[config.mk]
export PLATFORM = ihp-sg13g2
export DESIGN_NAME = bus_datapath
export DESIGN_NICKNAME = d
export VERILOG_FILES = /design/src/rtl/bus_datapath_pkg.sv /design/src/rtl/bus_datapath_alu.sv /design/src/rtl/bus_datapath.sv
export SDC_FILE = /design/constraint.sdc
export NUM_CORES = 2
export LEC_CHECK = 0
export ABC_AREA = 1
export BUFFER_PORTS_ARGS = -buffer_cell sg13g2_buf_1
export CAP_MARGIN = 10
export CORE_MARGIN = 24
export CORE_UTILIZATION = 40
export CTS_CLUSTER_SIZE = 7
export DETAILED_ROUTE_END_ITERATION = 16
export PLACE_DENSITY = 0.63
export SYNTH_ARGS = -nofsm -noshare
export SYNTH_HDL_FRONTEND = slang
export SYNTH_SLANG_ARGS = --single-unit
[constraint.sdc]
create_clock -name clk -period 2.65 [get_ports clk]
set_input_delay 0.53 -clock clk [delete_from_list [all_inputs] [get_ports clk]]
set_output_delay 0.53 -clock clk [all_outputs]
set_load 0.01 [all_outputs]
[src/rtl/bus_datapath_pkg.sv]
// Shared types and control-word layout for the bus datapath.
package bus_datapath_pkg;

  localparam int CTRL_W = 16;

  // Control-word bit positions, as emitted by control_module
  localparam int B_MO  = 0;
  localparam int B_MAI = 1;
  localparam int B_MI  = 2;
  localparam int B_AI  = 3;
  localparam int B_AO  = 4;
  localparam int B_BI  = 5;
  localparam int B_ALO = 6;
  localparam int B_ALS = 7;
  localparam int B_PCI = 8;
  localparam int B_PCO = 9;
  localparam int B_PCS = 10;
  localparam int B_II  = 11;
  localparam int B_OUI = 12;
  localparam int B_CZ  = 13;

  localparam logic TRUE = 1'b1;
  localparam logic ZERO = 1'b0;

  typedef struct packed {
    logic mo, mai, mi, ai, ao, bi, alo, als, pci, pco, pcs, ii, oui, cz;
  } ctrl_t;

  // Unpack the raw control word into named strobes
  function automatic ctrl_t decode(input logic [CTRL_W-1:0] c);
    ctrl_t d;
    d.mo  = c[B_MO];  d.mai = c[B_MAI]; d.mi  = c[B_MI];  d.ai  = c[B_AI];
    d.ao  = c[B_AO];  d.bi  = c[B_BI];  d.alo = c[B_ALO]; d.als = c[B_ALS];
    d.pci = c[B_PCI]; d.pco = c[B_PCO]; d.pcs = c[B_PCS]; d.ii  = c[B_II];
    d.oui = c[B_OUI]; d.cz  = c[B_CZ];
    return d;
  endfunction

  // True when two or more bus drivers are enabled at once
  function automatic logic multi_drv(input logic [3:0] s);
    return (s & (s - 4'd1)) != 4'd0;
  endfunction

endpackage

[src/rtl/bus_datapath_alu.sv]
// Combinational add/subtract unit with carry out (SUB carry = no borrow).
module alu_unit #(
  parameter int W = 8
) (
  input  logic [W-1:0] a,
  input  logic [W-1:0] b,
  input  logic         sub,
  output logic [W-1:0] result,
  output logic         carry
);
  // Subtract as A + ~B + 1 so carry reads as "no borrow"
  assign {carry, result} = {1'b0, a} + {1'b0, (sub ? ~b : b)} + {{W{1'b0}}, sub};
endmodule

[src/rtl/bus_datapath.sv]
// Executing datapath: registers, shared bus, ALU, RAM and program-load port.
module bus_datapath
  import bus_datapath_pkg::*;
#(
  parameter int DATA_WIDTH      = 8,
  parameter int ADDR_WIDTH      = 8,
  parameter int CONTROL_SIGNALS = CTRL_W
) (
  input  logic                       clk,
  input  logic                       rst,
  input  logic [CONTROL_SIGNALS-1:0] ctrl,
  output logic [DATA_WIDTH-1:0]      ireg,
  output logic                       zf,
  output logic                       cf,
  output logic [DATA_WIDTH-1:0]      out_data,
  output logic                       out_valid,
  output logic                       bus_err,
  input  logic                       ld_en,
  input  logic [ADDR_WIDTH-1:0]      ld_addr,
  input  logic [DATA_WIDTH-1:0]      ld_data
);

  logic [DATA_WIDTH-1:0] mem [2**ADDR_WIDTH];
  logic [ADDR_WIDTH-1:0] pc, mar;
  logic [DATA_WIDTH-1:0] a, b, ir, outr, bus;
  logic [DATA_WIDTH-1:0] alu_r, flg_r;
  logic                  alu_c, flg_c;
  logic                  als_q, flag_pend;
  ctrl_t                 cw;
  logic                  unused_ctrl;

  // Control strobes are dead while loading a program or held in reset
  always_comb begin
    cw = '0;
    if (!ld_en && rst) cw = decode(CTRL_W'(ctrl));
  end

  // cz has no datapath effect; spare control bits are ignored
  assign unused_ctrl = ^{ctrl, cw.cz};

  alu_unit #(.W(DATA_WIDTH)) u_alu (
    .a(a), .b(b), .sub(cw.als), .result(alu_r), .carry(alu_c)
  );

  // Second copy evaluates the op captured with B, for the deferred flag latch
  alu_unit #(.W(DATA_WIDTH)) u_flag (
    .a(a), .b(b), .sub(als_q), .result(flg_r), .carry(flg_c)
  );

  // Shared bus: wired-OR of enabled sources, zero when idle
  always_comb begin
    bus = '0;
    if (cw.mo)  bus = bus | mem[mar];
    if (cw.pco) bus = bus | DATA_WIDTH'(pc);
    if (cw.ao)  bus = bus | a;
    if (cw.alo) bus = bus | alu_r;
  end

  // RAM: load port has priority and works regardless of reset
  always_ff @(posedge clk) begin
    if (ld_en)      mem[ld_addr] <= ld_data;
    else if (cw.mi) mem[mar] <= bus;
  end

  // Architectural registers, flags and status
  always_ff @(posedge clk) begin
    if (!rst) begin
      pc <= '0; mar <= '0; a <= '0; b <= '0; ir <= '0; outr <= '0;
      zf <= 1'b0; cf <= 1'b0; als_q <= 1'b0; flag_pend <= 1'b0;
      out_valid <= 1'b0; bus_err <= 1'b0;
    end else begin
      if (cw.mai) mar <= bus[ADDR_WIDTH-1:0];
      if (cw.ai)  a <= bus;
      if (cw.ii)  ir <= bus;
      if (cw.oui) outr <= bus;
      if (cw.pci)      pc <= bus[ADDR_WIDTH-1:0];
      else if (cw.pcs) pc <= pc + 1'b1;
      if (cw.bi) begin
        b     <= bus;
        als_q <= cw.als;
      end
      // Flags latch one edge after B loads, from the A/B of that cycle
      if (flag_pend) begin
        zf <= (flg_r == '0);
        cf <= flg_c;
      end
      flag_pend <= cw.bi;
      out_valid <= cw.oui;
      if (multi_drv({cw.mo, cw.pco, cw.ao, cw.alo})) bus_err <= TRUE;
    end
  end

  assign ireg     = ir;
  assign out_data = outr;

endmodule

==> results.tsv <==
metric	value	unit
status	finished, violations left	
violations	negative setup slack	
p_leak	17100	nW
htree_num_levels	6	
wl_metal3	232000	µm
place_area	236000	µm²
mostFrequentLayoutCells	tiehi, dfrbpq_1, a21oi_1	
core	502000	µm²
r2r_cells	31	
drtAntennaViolNets	0	
start_kind	flip-flop	
critical-path-slowest-cell	dfrbpq_2	
regToRegEndpoint	pc[7]	
row_count	187	
final_core_utilization	51.3	%
cts_root_buf	buf_16	
cts_inserted_buffers	375	
routed_wl	500000	µm
syn_to_final_growth	27.4	%
grt-ovfl-total	0	
crit_fanout	8	
ys_seq_area_share	51.1	%
crit_top_cell	buf_1	
die_h	759	µm
drtPass1Iterations	5	
initial_utilization	40.2	%
final_area	258000	µm²
ir_worst_vdd	0.0205	V
critical_path_class	flip-flop to flip-flop	
via_count	97700	
synthesis.area	202000	µm²
nWellTaps	0	
syn_area_per_cell	15.4	µm²
fanout_violations	0	
netlist_instances	13100	
clock_sinks	2110	
period_share	111	%
ys_warn_count	1	
track_usage	10.8	%
skew	0.0233	ns
synth.ff_latch_count	2110	
cts_tree	built	
setup_viol	2054	
hold_buffers	0	
initialDrtViolationCount	5868	
dp.cells	16600	
wl_metal2	247000	µm
grt_max_degree	9	
slew_violations	0	
final_hold_viol_count	0	
rsz0062_at_grt	yes	
crit_end	pc[7]	
wl_per_cell	29.4	µm
required	2.97	ns
route.metal4.wl	20700	µm
die_w	759	µm
first_global_vias	97600	
cp_num_buf_inv	16	
vias_per_cell	5.74	
nNetsFinal	17000	
max_stage_delay	0.23	ns
max-cap-violations	0	
max_freq	341	MHz
io_pins	55	
drc	0	
pwr_density_cell	355	nW/µm²
place_congestion	0.484	
top_layer	Metal5	
worstSetupEndpointType	flip-flop	
r2r_slack	-0.29	ns
die_area	576000	µm²
cts.path.max_buffers	4	
setup_tns	-304.32	ns
cp.arrival	3.25	ns
drive_gt1_share	13.3	%
final_common_cell	tiehi	
hpwlAfterDp	383000	µm
fin_cells	17000	
antenna_found_initial	0	
ys_types	34	
clkLatencyLatePin	0.46	ns
grt_pass1_wl	735000	µm
cp.depth	31	
crit_family	buffers and inverters	
port_buffers	51	
clk_pin_slew	0.02	ns
min_path_type	primary input to flip-flop	
layout_min_cycle_time	2.94	ns
slew_headroom	84.1	%
tightestPinTransition	0.400	ns
setup_slack	-0.286	ns
## worst min-delay path by stage
stage | slack [ns] | end | start | cells past startpoint
4_1_cts | 0.08 | als_q | ctrl[5] | 3
3_3_place_gp | 0.28 | mem[157][4] | mem[157][4] | 2
2_1_floorplan | 0.27 | mem[127][2] | mem[127][2] | 2
3_5_place_dp | 0.28 | mem[23][7] | mem[23][7] | 2
5_1_grt | 0.07 | als_q | ctrl[5] | 3
6_report | 0.27 | als_q | ctrl[5] | 3
## metrics by stage
| step | setup slack [ns] | power, mW | hold slack [ns] |
|---|---|---|---|
| final | -0.286 | 91.4 | 0.272 |
| after global routing | -0.486 | 93.8 | 0.0719 |
| after CTS | -0.266 | 91.2 | 0.0784 |
| after detailed placement | -1.10 | 58.9 | 0.281 |
| after global placement | -0.510 | 58.6 | 0.280 |
| after floorplan | 0.449 | 55.0 | 0.269 |
## Yosys cell counts
master    number  area, µm²
buf_4        565       8200
nand4_1        2       21.8
o21ai_1      615       5580
nor3_1        44        399
nand3_1     1599      14500
a22oi_1       48        521
nor2_1      1647      12000
inv_8          1       18.1
nor2_2         1       10.9
xor2_1        15        218
nand3b_1      21        267
a21oi_2        1       14.5
and2_1         6       54.4
or2_1          2       18.1
nand2_2       25        272
inv_1        784       4270
dfrbpq_1    2110     103000
a21o_1        57        724
tiehi          1       7.26
buf_8        200       4720
buf_16        30       1360
nand2b_1     434       3940
inv_2         30        218
mux2_1        23        417
a21oi_1     2167      19700
nor2b_1       12        109
buf_2        469       4250
and3_1         3       38.1
nor4_1         1       10.9
a221oi_1     106       1540
or3_1          1       12.7
xnor2_1       22        319
buf_1        101        733
nand2_1     1991      14400
## flip-flops by register name, summed over array words and instances, names as in the netlist, named ones only
register,flops
mar,8
out_valid,1
bus_err,1
a,8
zf,1
ireg,8
b,8
cf,1
flag_pend,1
mem,2048
pc,8
out_data,8
als_q,1
## final cells by class
type / count / area, µm²
Fill cell: 28400 / 245000
Antenna cell: 1 / 5.44
Timing Repair Buffer: 2744 / 41000
Multi-Input combinational cell: 8843 / 75600
Clock buffer: 393 / 17800
Clock inverter: 1 / 10.9
Tie cell: 2110 / 15300
Sequential cell: 2110 / 103000
Inverter: 815 / 4510
## routing by layer
metal	track usage, %	vias up
Metal3	18.5	2524
Metal1	-	50500
Metal4	0.371	45
Metal5	0	-
Metal2	25.0	44600
## power by group
part	internal [mW]	total, mW	switching, mW
clock network	21.5	32.2	10.7
registers	48.2	49.4	1.25
logic	4.23	9.71	5.47
## repair_timing
action / in CTS / in global routing
pin swaps: 82 / 25
setup endpoints to repair: 2104 / 2103
resized for setup: 330 / 59
setup buffers: 74 / 0
## tightest hold or removal path, cell delays in order
cell and delay [ns]:
buf_1 0.07, nand3_1 0.05, o21ai_1 0.04
## cells by family (layout without fill, tap and decap cells)
family                    count (synthesis)  count (layout)  synth area share (%)
AOI/OAI and AO/OA                      2994            2994                  13.9
xor gates and xnor gates                 37              37                 0.266
buffers and inverters                  2180            3953                  11.8
DFF                                    2110            2110                  51.1
muxes                                    23              23                 0.206
other                                     1            2111               0.00359
and+or+nand+nor                        5789            5789                  22.8
(Power assumes the default switching activity.)
